===== src/rtl/spi_slave.sv =====
`default_nettype none
// ============================================================================
//  Module      : spi_slave
//  Description : SPI mode-0 slave (CPOL=0, CPHA=0, MSB first), oversampled in
//                the system clock domain. Received words go to a put-strobe
//                sink; transmit words come from an empty/get source.
//                Optional macro SPI_SLAVE_TRISTATE_EN: MISO floats (z) while
//                idle or in reset, for use on a shared MISO bus.
//  Revision    : 1.0 - initial release
// ============================================================================
module spi_slave #(
    parameter int           W    = 8,
    parameter logic [W-1:0] FILL = {W{1'b1}}
) (
    input  logic         clock,
    input  logic         reset,
    input  logic [W-1:0] in,
    output logic         get,
    input  logic         empty,
    output logic [W-1:0] out,
    output logic         put,
    input  logic         spi_cs_n,
    input  logic         spi_clock,
    input  logic         spi_mosi,
    output logic         spi_miso
);

    localparam int           CW     = $clog2(W + 1);
    localparam logic [CW-1:0] c_LAST = CW'(W - 1);

    typedef enum logic [0:0] {
        S_IDLE   = 1'b0,
        S_ACTIVE = 1'b1
    } state_t;

    state_t         r_state, w_state_nxt;
    logic           r_cs_s1, r_cs_s2, r_cs_s3;
    logic           r_sclk_s1, r_sclk_s2, r_sclk_s3;
    logic           r_mosi_s1, r_mosi_s2;
    logic [1:0]     r_sync_fill;
    logic           r_armed;
    logic [CW-1:0]  r_count;
    logic [W-1:0]   r_rx;
    logic [W-1:0]   r_tx;
    logic [W-1:0]   r_out;
    logic           r_get, r_put;

    logic w_cs_fall, w_cs_rise, w_sclk_rise, w_sclk_fall;
    logic w_start, w_stop, w_rx_shift, w_word_done, w_tx_shift, w_load;

    // Two-flop synchronisers plus a third flop for edge detection
    always_ff @(posedge clock) begin
        if (reset) begin
            r_cs_s1     <= 1'b1;
            r_cs_s2     <= 1'b1;
            r_cs_s3     <= 1'b1;
            r_sclk_s1   <= 1'b0;
            r_sclk_s2   <= 1'b0;
            r_sclk_s3   <= 1'b0;
            r_mosi_s1   <= 1'b0;
            r_mosi_s2   <= 1'b0;
            r_sync_fill <= 2'b00;
        end else begin
            r_cs_s1     <= spi_cs_n;
            r_cs_s2     <= r_cs_s1;
            r_cs_s3     <= r_cs_s2;
            r_sclk_s1   <= spi_clock;
            r_sclk_s2   <= r_sclk_s1;
            r_sclk_s3   <= r_sclk_s2;
            r_mosi_s1   <= spi_mosi;
            r_mosi_s2   <= r_mosi_s1;
            r_sync_fill <= {r_sync_fill[0], 1'b1};
        end
    end

    assign w_cs_fall   =  r_cs_s3   & ~r_cs_s2;
    assign w_cs_rise   = ~r_cs_s3   &  r_cs_s2;
    assign w_sclk_rise = ~r_sclk_s3 &  r_sclk_s2;
    assign w_sclk_fall =  r_sclk_s3 & ~r_sclk_s2;

    // State register
    always_ff @(posedge clock) begin
        if (reset) r_state <= S_IDLE;
        else       r_state <= w_state_nxt;
    end

    // Next state and per-cycle datapath controls; cs_n rising beats sclk edges
    always_comb begin
        w_state_nxt = r_state;
        w_start     = 1'b0;
        w_stop      = 1'b0;
        w_rx_shift  = 1'b0;
        w_word_done = 1'b0;
        w_tx_shift  = 1'b0;
        case (r_state)
            S_IDLE: begin
                if (w_cs_fall && r_armed) begin
                    w_state_nxt = S_ACTIVE;
                    w_start     = 1'b1;
                end
            end
            S_ACTIVE: begin
                if (w_cs_rise) begin
                    w_state_nxt = S_IDLE;
                    w_stop      = 1'b1;
                end else if (w_sclk_rise) begin
                    w_rx_shift  = 1'b1;
                    w_word_done = (r_count == c_LAST);
                end else if (w_sclk_fall && (r_count != '0)) begin
                    w_tx_shift  = 1'b1;
                end
            end
            default: w_state_nxt = S_IDLE;
        endcase
    end

    assign w_load = w_start | w_word_done;

    // Shift registers, bit count, output word and strobes. A falling edge is
    // only accepted after cs_n has genuinely been seen high since reset, so a
    // reset during a held-low frame cannot restart it spuriously.
    always_ff @(posedge clock) begin
        if (reset) begin
            r_armed <= 1'b0;
            r_count <= '0;
            r_rx    <= '0;
            r_tx    <= '0;
            r_out   <= '0;
            r_get   <= 1'b0;
            r_put   <= 1'b0;
        end else begin
            r_get <= w_load & ~empty;
            r_put <= w_word_done;
            if (w_start)
                r_armed <= 1'b0;
            else if ((r_state == S_IDLE) && r_cs_s2 && r_sync_fill[1])
                r_armed <= 1'b1;
            if (w_start) begin
                r_count <= '0;
                r_rx    <= '0;
            end
            if (w_stop)
                r_count <= '0;
            if (w_rx_shift) begin
                r_rx    <= {r_rx[W-2:0], r_mosi_s2};
                r_count <= w_word_done ? '0 : r_count + 1'b1;
            end
            if (w_word_done)
                r_out <= {r_rx[W-2:0], r_mosi_s2};
            if (w_load)
                r_tx <= empty ? FILL : in;
            else if (w_tx_shift)
                r_tx <= {r_tx[W-2:0], 1'b0};
        end
    end

    assign get = r_get;
    assign put = r_put;
    assign out = r_out;

`ifdef SPI_SLAVE_TRISTATE_EN
    assign spi_miso = ((r_state == S_ACTIVE) && !reset) ? r_tx[W-1] : 1'bz;
`else
    assign spi_miso = ((r_state == S_ACTIVE) && !reset) ? r_tx[W-1] : 1'b0;
`endif

endmodule
`default_nettype wire


===== config.mk =====
export PLATFORM = asap7
export DESIGN_NAME = spi_slave
export DESIGN_NICKNAME = d
export VERILOG_FILES = /design/src/rtl/spi_slave.sv
export SDC_FILE = /design/constraint.sdc
export NUM_CORES = 1
export LEC_CHECK = 0
export BUFFER_PORTS_ARGS = -buffer_cell BUFx4_ASAP7_75t_R
export CORE_ASPECT_RATIO = 1.75
export CORE_UTILIZATION = 60
export CORNER = TC
export CTS_CLUSTER_DIAMETER = 30
export DETAILED_ROUTE_END_ITERATION = 8
export PLACE_DENSITY = 0.86
export SYNTH_ARGS = -nofsm -noshare
export SYNTH_HDL_FRONTEND = slang
export SYNTH_SLANG_ARGS = --single-unit

===== constraint.sdc =====
# times in ps, capacitances in fF
create_clock -name clock -period 405 [get_ports clock]
set_clock_uncertainty 20 [all_clocks]
set_input_delay 60.75 -clock clock [delete_from_list [all_inputs] [get_ports clock]]
set_output_delay 60.75 -clock clock [all_outputs]
set_load 10 [all_outputs]

## Word-level counts from Yosys, hierarchy flattened

Index checks and enable logic that the tools add are counted.

- Add/subtract/negate cells: 1
- Eq/ne operators: 1
- Muxes and demuxes: 27
- Bitwise gates (word level): 12
- Reductions and logical operators: 11

Operators by type and width:

| kind | number |
|---|---|
| $mux W8 | 3 |
| $mux W1 | 17 |
| $mux W4 | 4 |
| $mux W7 | 2 |
| $not A1 Y1 | 6 |
| $and A1 B1 Y1 | 5 |
| $logic_and A1 B1 Y1 | 5 |
| $add A4 B1 Y4 const B | 1 |
| $eq A4 B3 Y1 const B | 1 |
| $reduce_bool A2 Y1 | 2 |
| $reduce_bool A4 Y1 | 1 |
| $reduce_bool A3 Y1 | 1 |
| $pmux W1 S2 | 1 |
| $reduce_or A2 Y1 | 1 |
| $logic_not A1 Y1 | 1 |
| $or A1 B1 Y1 | 1 |

- Register bits after elaboration: 41
- Input port bits: 14
- Output and inout bits: 11
- Word-level logic and storage cells: 70

## Depth between registers and ports, before layout

Gate-level depths: netlist of the first run.

- Word-level depth: 9
- Mapped depth: 8
- Depth with buffers taken out: 6

## Worst setup path after synthesis of the first run

No wires, ideal clock.

- Path kind: flip-flop to flip-flop
- Start point: reg r_count[1]
- End point: reg r_tx[2]
- Setup time: 20.1 ps
- Arrival: 231.6 ps
- Required time: 364.9 ps
- Setup slack: 133.3 ps
- Cell stages (with the launch flop): 8
- Buffers on the path: 1
- Period minus slack after synthesis: 271.7 ps
- Cell sequence: DFFHQNx1 AND4x1 OR3x1 OR2x2 BUFx4f NAND2x1 OA21x2 OA211x2

- Cells in the longest elaborated chain, start to end: 7

RTL lines:

| what | line | text |
|---|---|---|
| start: declaration | 42 | `logic [CW-1:0] r_count;` |
| start signal: assignment | 146 | `r_count <= w_word_done ? '0 : r_count + 1'b1;` |
| $reduce_bool A4 Y1 | 109 | `end else if (w_sclk_fall && (r_count != '0)) begin` |
| $logic_and A1 B1 Y1 | 109 |  |
| $mux W1 | 109 |  |
| $mux W1 | 106 | `end else if (w_sclk_rise) begin` |
| $mux W1 | 103 | `if (w_cs_rise) begin` |
| $mux W1 | 95 | `case (r_state)` |
| $reduce_bool A2 Y1 (no source line) | -- |  |
| end signal: assignment | 151 | `r_tx <= empty ? FILL : in;` |
| end signal: assignment | 153 | `r_tx <= {r_tx[W-2:0], 1'b0};` |
| end: declaration | 44 | `logic [W-1:0] r_tx;` |

Parallel ways exist; a longest one is shown, timed or not.
A chain may end at the register's enable or synchronous reset.

## Final worst setup path of the first run

- Start point: reg r_cs_s2
- End point: reg r_tx[7]

- Cells in the longest elaborated chain, start to end: 7

RTL lines:

| what | line | text |
|---|---|---|
| start: declaration | 37 | `logic r_cs_s1, r_cs_s2, r_cs_s3;` |
| start signal: assignment | 65 | `r_cs_s2 <= r_cs_s1;` |
| $not A1 Y1 | 76 | `assign w_cs_fall = r_cs_s3 & ~r_cs_s2;` |
| $and A1 B1 Y1 | 76 |  |
| $logic_and A1 B1 Y1 | 97 | `if (w_cs_fall && r_armed) begin` |
| $mux W1 | 97 |  |
| $mux W1 | 95 |  |
| $or A1 B1 Y1 | 117 | `assign w_load = w_start \| w_word_done;` |
| $mux W8 / $reduce_bool A2 Y1 (equally long branches) | -- |  |

Parallel ways exist; a longest one is shown, timed or not.

==> results of run 1 <==
-- state kept, by name, summed over array words and instances, names as in the netlist --
| name | flops |
|---|---|
| r_armed | 1 |
| r_sclk_s2 | 1 |
| r_cs_s3 | 1 |
| get | 1 |
| r_mosi_s1 | 1 |
| r_sclk_s1 | 1 |
| r_cs_s1 | 1 |
| r_rx | 7 |
| r_sync_fill | 2 |
| out | 8 |
| r_cs_s2 | 1 |
| r_mosi_s2 | 1 |
| put | 1 |
| r_count | 4 |
| r_sclk_s3 | 1 |
| r_state | 1 |
| r_tx | 8 |
-- final cells by class --
cell class                      instances  area (um2)  share of cell area
Sequential cell                        41        12.0               0.412
Multi-Input combinational cell        114        11.3               0.388
Timing Repair Buffer                   24        2.45              0.0844
Tap cell                               62        1.81              0.0623
Inverter                               22       0.991              0.0342
Clock buffer                            7       0.554              0.0191
-- cells in the mapped netlist (3+ instances only) --
library cell	n
OAI21x1	3
AOI21x1	8
OA211x2	14
DFFHQNx1	41
OR3x1	20
BUFx2	5
NOR2x1	15
NAND2x1	15
OA21x2	11
OR2x2	4
AND2x2	9
AO21x1	3
INVx1	20
BUFx6f	3
-- critical path, cell delays in order (launching register included) --
cell and delay [ps]:
DFFHQNx1 71, INVx2 15, AO21x2 36, OR2x2 44, NOR2x2 43, OR2x2 40, OA211x2 29
-- layer usage --
layer / up-vias / share of wire
M7: - / 0
M6: 0 / 0
M5: 2 / 0.047
M4: 24 / 0.052
M3: 62 / 0.55
M2: 820 / 0.35
M1: 661 / -
-- cells by family after synthesis --
group | count (synthesis) | synth area share
AND/OR/NAND/NOR | 72 | 0.259
AO/OA/AOI/OAI | 42 | 0.188
flip-flops | 41 | 0.474
buffers and inverters | 32 | 0.0792
-- power by group --
part / switching (mW) / internal (mW) / total, mW
combinational: 0.00515 / 0.00551 / 0.0107
clock: 0.0358 / 0.0195 / 0.0553
sequential: 0.00145 / 0.121 / 0.122
total: 0.0424 / 0.146 / 0.188
-- per-stage QoR --
step	cell area, um2	cells	setup slack, ps
floorplan	25.2	187	133
global placement	28.5	263	101
detailed placement	28.5	263	96.2
CTS	29.0	270	94.4
global route	29.0	270	82.5
finish	29.0	270	94.2
-- worst max-delay path by stage --
stage / endpoint / slack, ps / cells past startpoint
floorplan: r_tx[2]$_SDFFE_PP0P_ / 133 / 7
detailed placement: r_tx[3]$_SDFFE_PP0P_ / 96 / 6
finish: r_tx[7]$_SDFFE_PP0P_ / 94 / 6
global placement: r_tx[2]$_SDFFE_PP0P_ / 101 / 6
global route: r_tx[7]$_SDFFE_PP0P_ / 82 / 6
CTS: r_tx[6]$_SDFFE_PP0P_ / 94 / 6
==> results.md, run 1 <==
Outcome:
- The flow ran to the end, and the final reports show no timing, DRC or antenna violations.

Clock network:
- The number of CTS-inserted buffers is 5.
- The H-tree was split into 2 levels.
- TritonCTS built the clock tree.
- The tree is rooted in a BUFx2.
- For the worst-skew pair, the clock arrives at the later sink with an insertion delay of between 50 and 60 ps.
- For this design, the CTS-stage hold fixing added 0 buffers.
- The post-CTS resize count is 0.
- Once the clock tree was built, the setup fixing pass inserted 0 buffers.
- Clock-pin slew was measured on the worst setup and hold paths at about 33 ps.
- The number of clock sinks seen by CTS is 41.
- The clock passes through at most 2 buffers.

Final layout:
- The area added between synthesis and finish is 15.1%.
- The most frequent standard cell in the layout excluding fill and tap cells is DFFHQNx1.
- The share of post-route cells with drive strength above 1 is 0.361.
- The library cells used most frequently in the layout, excluding fill and tap cells, are DFFHQNx1 (41), BUFx4 (24), INVx1 (20), OR3x1 (20).
- The final-stage net count is 222.
- The number of fill cells in the layout is around 230.
- The utilization after layout is 0.713.
- The number of inserted diodes is 0.

Drt:
- In this run the remaining antenna-violating nets after routing total 0.
- The routed wirelength normalized by instance count is roughly 1.4 um.
- The first detailed-routing pass took 4 iterations.
- The M2 layer wirelength in the final routing is 134 um.
- The count of routing violations after the opening detailed-route iteration is 39.
- The count of unresolved DRC violations after routing is 0.
- The M4 wire length is roughly 20 um.
- Using the TritonRoute via totals, the vias-per-cell ratio works out to about 5.8.
- Across all layers, the routed design uses 1569 vias.
- The final layout contains routed wiring with a total length of between 300 and 400 um.
- Detailed routing placed a total of about 210 um of wire on M3.

Logic synthesis:
- The share of Yosys cell area claimed by the top area cell type is 0.474.
- The net count after synthesis is 201.
- For this run, the number of Yosys warnings is 1.
- The average instance in the mapped netlist occupies approximately 0.13 um2.
- The largest total area in the synthesized netlist belongs to DFFHQNx1.
- The post-synthesis cell count is ~190.
- The mapped netlist covers approximately 25 um2.
- The number of unique standard cell types used by synthesis is 26.
- The proportion of synthesized chip area in sequential cells is 0.474.
- Of all flip-flops after synthesis, the portion carrying an async set or reset was 0.
- In the synthesized netlist the dominant register cell turns out to be DFFHQNx1.
- By area the synthesized netlist is led by DFFHQNx1 (47%), OR3x1 (6.9%), OA211x2 (6.5%), NAND2x1 (5.2%), NOR2x1 (5.2%).
- The flip-flop and latch count after synthesis is 41.

Critical path:
- In this run the worst path has a maximum fanout of 18.
- In this run the worst setup path begins at r_cs_s2$_SDFF_PP1_.
- The data arrival time of the worst path is 331 ps.
- The register-to-register path setup slack is ~94 ps.
- The worst setup path is captured at a flip-flop.
- In this run the critical register-to-register path is launched from r_cs_s2$_SDFF_PP1_.
- STA classifies the critical path startpoint as a flip-flop.
- For the worst setup path, the data required time is 425 ps.
- The critical register-to-register path endpoint is r_tx[7]$_SDFFE_PP0P_.
- Measured in cells, the most critical reg-to-reg path has a length of 6.
- The critical path in this run is classified as flip-flop to flip-flop.

Pwr:
- The power density over the cells is roughly 6500 mW/mm2.
- For this design the static power due to leakage is ~28 nW.
- The highest ir drop seen on vdd is about 3 mV.
- The power after layout is 0.188 mW.

Timing:
- The final hold slack is between 9 and 10 ps.
- The clock period minus worst slack is 311 ps.
- The setup TNS after final layout is 0 ps.
- The portion of the clock cycle consumed by the worst path in the final layout is 0.767.
- For the pin with the worst max-slew slack, the measured transition is around 140 ps.
- Setup repair after global routing left no endpoint under its margin.
- The total setup violations reported at the end of the flow is 0.
- The total count of max-transition violations in the final report came to 0.
- The normalized max-slew margin is 0.570.
- Based on the critical path, the design can be clocked at up to ~3200 MHz.
- The count of endpoints failing hold in the final timing report is 0.

Global route:
- For this run, global-route usage on M3 was measured as 0.157.
- The M4 track demand over resource in global routing is 0.0196.
- The via count of the first global-routing pass was 1598.
- The global routing stage identified its most utilized layer as M3.
- The largest net degree at the start of global routing is 24.
- The global-route wire length before repair is 652 um.
- The global routing M2 resource utilization is 0.123.
- Global routing finished with a remaining overflow of 0.
- For this run, the total global-route usage over all layers was measured as 0.0681.

Placed design:
- The number of port buffers is 24.
- The final weighted congestion of routability-driven global placement is 0.490.
- Summed over all nets, the half-perimeter wirelength after detailed placement is approximately 300 um.

Min path:
- In this run the worst hold path is classified as input port to flip-flop.
- The worst hold path begins at spi_clock.
- Counting instances, the worst hold path has a depth of 2.
- The terminating pin of the worst hold path is r_sclk_s1$_SDFF_PP0_.

Floorplanning:
- The initial core utilization is 0.620.
- The die is between 10 and 15 um tall.
- The number of ports placed on the die boundary is 25.
- In this run the core area contains 31 standard-cell rows.
- The overall die area is around 73 um2.
- The total area inside the core boundary comes to 40.7 um2.
- The horizontal extent of the die is 6.90 um.

Flow run:
- The number of maximum-capacitance violations is 0.
Power figures use the tool's default switching activity.
==> inputs of run 2 (changes only) <==
- CORE_UTILIZATION: 60 -> 51
- PLACE_DENSITY: 0.86 -> 0.78
- clock period: 405 -> 280 ps (I/O delays scaled with it)
==> run 2 against run 1 <==
Non-clock buffer count is 15 higher; hold slack worse by 5.2 ps; sequential share of layout area is 2.9 points lower; count of clock-buffer cells in the layout stayed put; maximum frequency is 13% higher; critical path depth stayed put; combinational power is 70% higher; first-iteration DRC count is 23% lower; global-route usage is 0.15 points higher; design area is 7.5% higher; via count is 9.2% higher; largest power group unchanged.
==> results.md, run 2 (same netlist as run 1, synthesis figures left out) <==
Placed design:
- The final weighted congestion of routability-driven global placement is 0.517.
- The worst setup slack before clock tree synthesis is -0.0243 ps.
- The sum of net half-perimeters after detailed placement is around 320 um.
- Buffers placed on the I/O ports in this run total 24.

Final layout:
- The area added between synthesis and finish is 23.8%.
- The net count of the finished layout is approximately 240.
- The share of post-route cells with drive strength above 1 is 0.413.
- The top cell types in the final layout, fill and taps aside, are DFFHQNx1 (41), BUFx4 (24), INVx1 (20), OR3x1 (20), NOR2x1 (15).
- The filler cells instantiated in the layout total about 240.
- The repair_antennas step left the layout with diodes totalling 0.
- The most frequent standard cell in the layout excluding fill and tap cells is DFFHQNx1.
- The area taken by multi-input logic gates is between 10 and 15 um2.
- In the final layout, flip-flops and latches occupy approximately 12 um2.

Floorplanning:
- The overall die height is 11.3 um.
- The number of rows created at floorplan is 34.
- The core box area is slightly below 50 um2.
- The overall die area is a little over 80 um2.
- In this run the horizontal extent of the chip is around 7.3 um.
- For this configuration, the core starts out at a cell density of 0.524.
- For this design the top-level I/O count stands at 25.

Timing:
- Derived from the worst setup path, the maximum achievable clock frequency is ~3600 MHz.
- Setup repair after global routing could not meet its margin everywhere.
- The count of endpoints failing hold in the final timing report is 0.
- Once routing completed, OpenROAD measured the worst setup slack at between 4 and 5 ps.
- The total count of max-transition violations in the final report is 0.
- The clock period minus worst slack is 275 ps.
- The transition time at the pin with the least slew margin is between 100 and 150 ps.
- The total setup violations reported at the end of the flow is 0.
- The normalized max-slew margin is 0.611.
- Of the available clock period, the critical path in the final layout requires 0.983.

Global route:
- Across every metal layer, demand over resource in global routing totals 0.0696.
- The global-route wire length before repair is a little over 700 um.
- Summed over all layers, the global routing overflow is 0.
- The via count of the first global-routing pass is between 1.5k and 2k.
- Entering global routing, the biggest net connects 22 pins.

Drt:
- The routed layout has ~1.7k vias.
- For this block, the initial DRC count from the detailed router was 30.
- The count of unresolved DRC violations after routing is 0.
- The remaining antenna violation count after routing is 0.
- Before antenna repair, the detailed router went through 2 iterations.
- Dividing the detail-routed via count by the number of cells gives between 5 and 6.
- Dividing the detail-routed wire length by the instance count gives between 1 and 1.5 um.
- Summed over all layers, the routed wires come to between 400 and 500 um.

Min path:
- The path type of the worst min-delay path is input port to flip-flop.

Clock network:
- The clock tree root buffer cell is BUFx2.
- The clock transition at the registers of the reported paths is between 30 and 40 ps.
- The clock insertion delay at the later pin of the skew report is around 55 ps.
- TritonCTS built the clock tree.
- The number of clock sinks seen by CTS is 41.
- The H-tree depth is 2.
- The number of CTS-inserted buffers is 5.
- No sink is reached through more buffers than the 2 on the longest clock path.

Pwr:
- The part of the power in registers is 0.561.
- Of the total power, the share spent switching nets is 0.219.
- The power after layout is ~0.31 mW.
- The proportion of power drawn by combinational gates is 0.058.
- The power density over the cells is 10100 mW/mm2.
- The highest ir drop seen on vdd is ~6.6 mV.
- The power dissipated by switching net loads is 0.0687 mW.
- Of the total power, the clock network draws 0.381.
- Summed over all cells, the static leakage comes to between 30 and 40 nW.
- The internal cell power is roughly 0.25 mW.

Critical path:
- For this design, the slowest cell found on the critical path is DFFHQNx1.
- In this design, the largest share of critical-path delay is due to simple AND/OR/NAND/NOR gates.
- The worst setup path is launched from a flip-flop.
- The type of the worst setup path is flip-flop to flip-flop.
- The data required time at the worst endpoint is about 320 ps.
- Traced cell by cell, the critical path runs through INVx2, OR4x1, OA31x2, OR3x1, AO32x1, AND2x2.
- The maximum fanout count along the critical path is 6.
- The worst setup path is captured at a flip-flop.
- The number of buffers and inverters on the critical path is 1.
- The delay contributed by the slowest stage of the critical path is 75 ps.
- The data arrival time of the worst path is 314 ps.

Outcome:
- The flow ran to the end, and the final reports show no timing, DRC or antenna violations.

Flow run:
- The number of maximum-capacitance violations is 0.
run 2: cell type report:
| class | count | share of cell area |
|---|---|---|
| clock buffers | 7 | 0.0294 |
| clock inverters | 1 | 0.00234 |
| inverters | 22 | 0.0318 |
| multi-input cells | 115 | 0.370 |
| flip-flops and latches | 41 | 0.383 |
| well taps | 68 | 0.0636 |
| repair buffers | 39 | 0.120 |
run 2: per-stage QoR:
step	std cells	utilization	cell area [um2]	hold WS [ps]	TNS, ps
6_report	293	0.649	31.2	4.62	0
4_1_cts	291	0.644	31.0	3.30	0
5_1_grt	293	0.649	31.2	0.459	-8.54
3_3_place_gp	278	0.613	29.5	25.8	0
2_1_floorplan	187	-	25.2	25.1	0
3_5_place_dp	278	0.613	29.5	26.3	-0.0243
run 2: final timing paths:
path	slack, ps	start	depth (start not counted)	to
worst min-delay path	5	spi_mosi	3	r_mosi_s1$_SDFF_PP0_
worst max-delay path	5	r_state$_SDFF_PP0_	6	r_tx[1]$_SDFFE_PP0P_
worst min register to register	24	r_mosi_s1$_SDFF_PP0_	1	r_mosi_s2$_SDFF_PP0_
worst max register to register	5	r_state$_SDFF_PP0_	6	r_tx[1]$_SDFFE_PP0P_
run 2: power by group through the flow:
stage	clock, mW	sequential [mW]	combinational, mW
2_1_floorplan	0	0.184	0.0108
3_3_place_gp	0	0.184	0.0165
3_5_place_dp	0	0.184	0.0167
4_1_cts	0.121	0.177	0.0179
5_1_grt	0.126	0.177	0.0191
6_report	0.120	0.177	0.0182
run 2: per-layer routing:
| metal | wire (um) | GRT usage | part of all wire |
|---|---|---|---|
| M6 | 0 | 0 | 0 |
| M2 | 140 | 0.131 | 0.32 |
| M3 | 249 | 0.159 | 0.57 |
| M7 | 0 | 0 | 0 |
| M4 | 30 | 0.0189 | 0.069 |
| M5 | 14 | 0.0254 | 0.032 |
run 2: worst min-delay path: stages:
cell,delay [ps]
BUFx2,15
BUFx4,24
AND2x2,18
run 2: timing repair:
action,in CTS,in global routing
pin swaps,0,1
hold buffers,4,1
hold endpoints to repair,4,1
setup buffers,0,1
gates resized for setup,0,1
setup endpoints to repair,1,5
cloned,1,0
==> inputs of run 3 (changes only) <==
- PLACE_DENSITY: 0.78 -> 0.76
==> run 3 against run 2 <==
Routed wire length decreased by 8.3%; utilization grew 0.36 points; register-to-register slack about the same.
==> results.md, run 3 (same netlist as run 1, synthesis figures left out) <==
Final layout:
- The final standard cell area without fillers is 31.4 um2.
- For this run, the number of standard cells in the final layout without fillers is slightly below 300.
- The repair_antennas step left the layout with diodes totalling 0.
- The area added between synthesis and finish is 24.5%.
- The utilization after layout is 0.653.
- Of the cells placed in the final design, the portion with a size suffix greater than 1 is 0.412.
- In the layout the commonest cells are DFFHQNx1 (41), BUFx4 (24), INVx1 (20), OR3x1 (20).
- The number of fill cells in the layout is between 200 and 300.
- The final-stage net count is around 240.
- The most frequent standard cell in the layout excluding fill and tap cells is DFFHQNx1.

Clock network:
- The root buffer cell chosen for the clock tree is BUFx2.
- In this run the number of H-tree levels came out at 2.
- The number of clock sinks seen by CTS is between 40 and 50.
- Post-CTS repair changed the size of 0 cells.
- The clock transition at the registers of the reported paths is around 37 ps.
- The clock tree from TritonCTS is done.
- The number of CTS-inserted buffers is 5.
- The later pin in the worst-skew pair is clocked with a latency of 54 ps.
- The maximum buffer depth of the clock tree is 2.

Flow run:
- Max-cap violations in this run came to 0.

Critical path:
- STA classifies the critical path startpoint as a flip-flop.
- The maximum fanout count along the critical path is 6.
- The worst setup path is of the flip-flop to flip-flop kind.
- STA classifies the critical path endpoint as a flip-flop.
- STA puts the critical path data arrival time at between 300 and 400 ps.
- At the worst endpoint, the required time is 315 ps.

Timing:
- Subtracting the final worst setup slack from the clock period gives roughly 270 ps.
- The total count of max-transition violations in the final report came to 0.
- The setup TNS after final layout is 0 ps.
- Setup violations remaining at the end of the flow were counted as 0.
- The portion of the clock cycle consumed by the worst path in the final layout is 0.979.
- The final hold slack is 5.07 ps.
- The achievable clock frequency is around 3600 MHz.
- Headroom to the max-slew limit came out at 0.844.
- At the pin with the least slew margin, the transition time is between 50 and 60 ps.
- The count of endpoints failing hold in the final timing report is 0.
- The final worst setup slack is around 6 ps.
- Setup repair after global routing could not meet its margin everywhere.

Drt:
- The count of routing violations after the opening detailed-route iteration is 27.
- The count of vias placed by the detailed router is around 1.6k.
- The M4 wire length is approximately 23 um.
- The ratio of routed vias to standard cells is 5.49.
- The first detailed-routing pass took 2 iterations.
- The routed wirelength normalized by instance count is 1.35 um.
- The count of nets left with antenna violations once routing finished came out at 0.
- Detailed routing placed a total of about 220 um of wire on M3.
- In the final routing, the length of wire on M2 measures ~140 um.
- For this block, the routed nets add up to between 300 and 400 um of wire.
- The count of unresolved DRC violations after routing is 0.

Pwr:
- For this design the ratio of total power to cell area is approximately 11000 mW/mm2.
- The power after layout is roughly 0.34 mW.
- Summed over all cells, the static leakage comes to 32.0 nW.
- IR analysis of the VDD net gives a maximum drop of 6.56 mV.

Placed design:
- After detailed placement, the design holds a cell count of around 280.
- Input and output buffers added on the ports amount to 24.
- The worst setup slack before clock tree synthesis is between 0.15 and 0.2 ps.
- The final weighted congestion of routability-driven global placement is about 0.5.
- The wire-length estimate of the detail-placed layout is a little over 300 um.
- The total cell area at the placement stage is between 20 and 30 um2.

Floorplanning:
- The overall die height is about 11 um.
- The floorplan step defined a die boundary enclosing around 83 um2.
- The initial core utilization is 0.524.
- The number of rows created at floorplan is 34.
- During I/O placement, the number of pins put on the boundary was 25.
- The total area inside the core boundary comes to roughly 48 um2.
- The die is 7.31 um wide.

Global route:
- In the global route stage, overall resource usage came out at 0.0633.
- The via count of the first global-routing pass is 1659.
- The overflow left after global routing is 0.
- Entering global routing, the biggest net connects 18 pins.
- The first global-routing pass estimated between 600 and 700 um of wire.

Outcome:
- The flow ran to the end, and the final reports show no timing, DRC or antenna violations.

Min path:
- In this run the worst hold path is classified as input port to flip-flop.
run 3: report_power, final:
group          internal (mW)  switching (mW)
logic                 0.0102         0.00837
registers              0.175         0.00189
clock network         0.0833          0.0571
run 3: final timing paths:
path | from | to | slack, ps | cells past startpoint
worst max-delay path | r_state$_SDFF_PP0_ | r_tx[7]$_SDFFE_PP0P_ | 6 | 6
worst min-delay path | spi_clock | r_sclk_s1$_SDFF_PP0_ | 5 | 3
worst min register to register | r_mosi_s1$_SDFF_PP0_ | r_mosi_s2$_SDFF_PP0_ | 24 | 1
worst max register to register | r_state$_SDFF_PP0_ | r_tx[7]$_SDFFE_PP0P_ | 6 | 6
run 3: routing by layer:
metal,vias to the layer above,part of all wire,track usage
M1,696,-,-
M2,828,0.35,0.118
M3,70,0.56,0.144
M4,20,0.058,0.0189
M5,0,0.033,0.0234
M6,0,0,0
M7,-,0,0
run 3: worst max-delay path: stages, from the launching register on:
cell and delay (ps):
DFFHQNx1 73, INVx2 15, OR4x1 41, OA31x2 38, BUFx6f 23, OR3x1 29, OA211x2 36
run 3: timing repair:
| item | in CTS | in global routing |
|---|---|---|
| hold buffers | 5 | 0 |
| pin swaps | 0 | 3 |
| setup buffers | 2 | 1 |
| endpoints found under the hold margin | 11 | 0 |
| setup endpoints to repair | 1 | 6 |
run 3: layout make-up:
type	instances	area (um2)	area share
Clock buffer	8	1.21	0.0386
Multi-Input combinational cell	114	11.3	0.359
Inverter	22	0.991	0.0316
Timing Repair Buffer	41	3.98	0.127
Tap cell	68	1.98	0.0632
Sequential cell	41	12.0	0.381
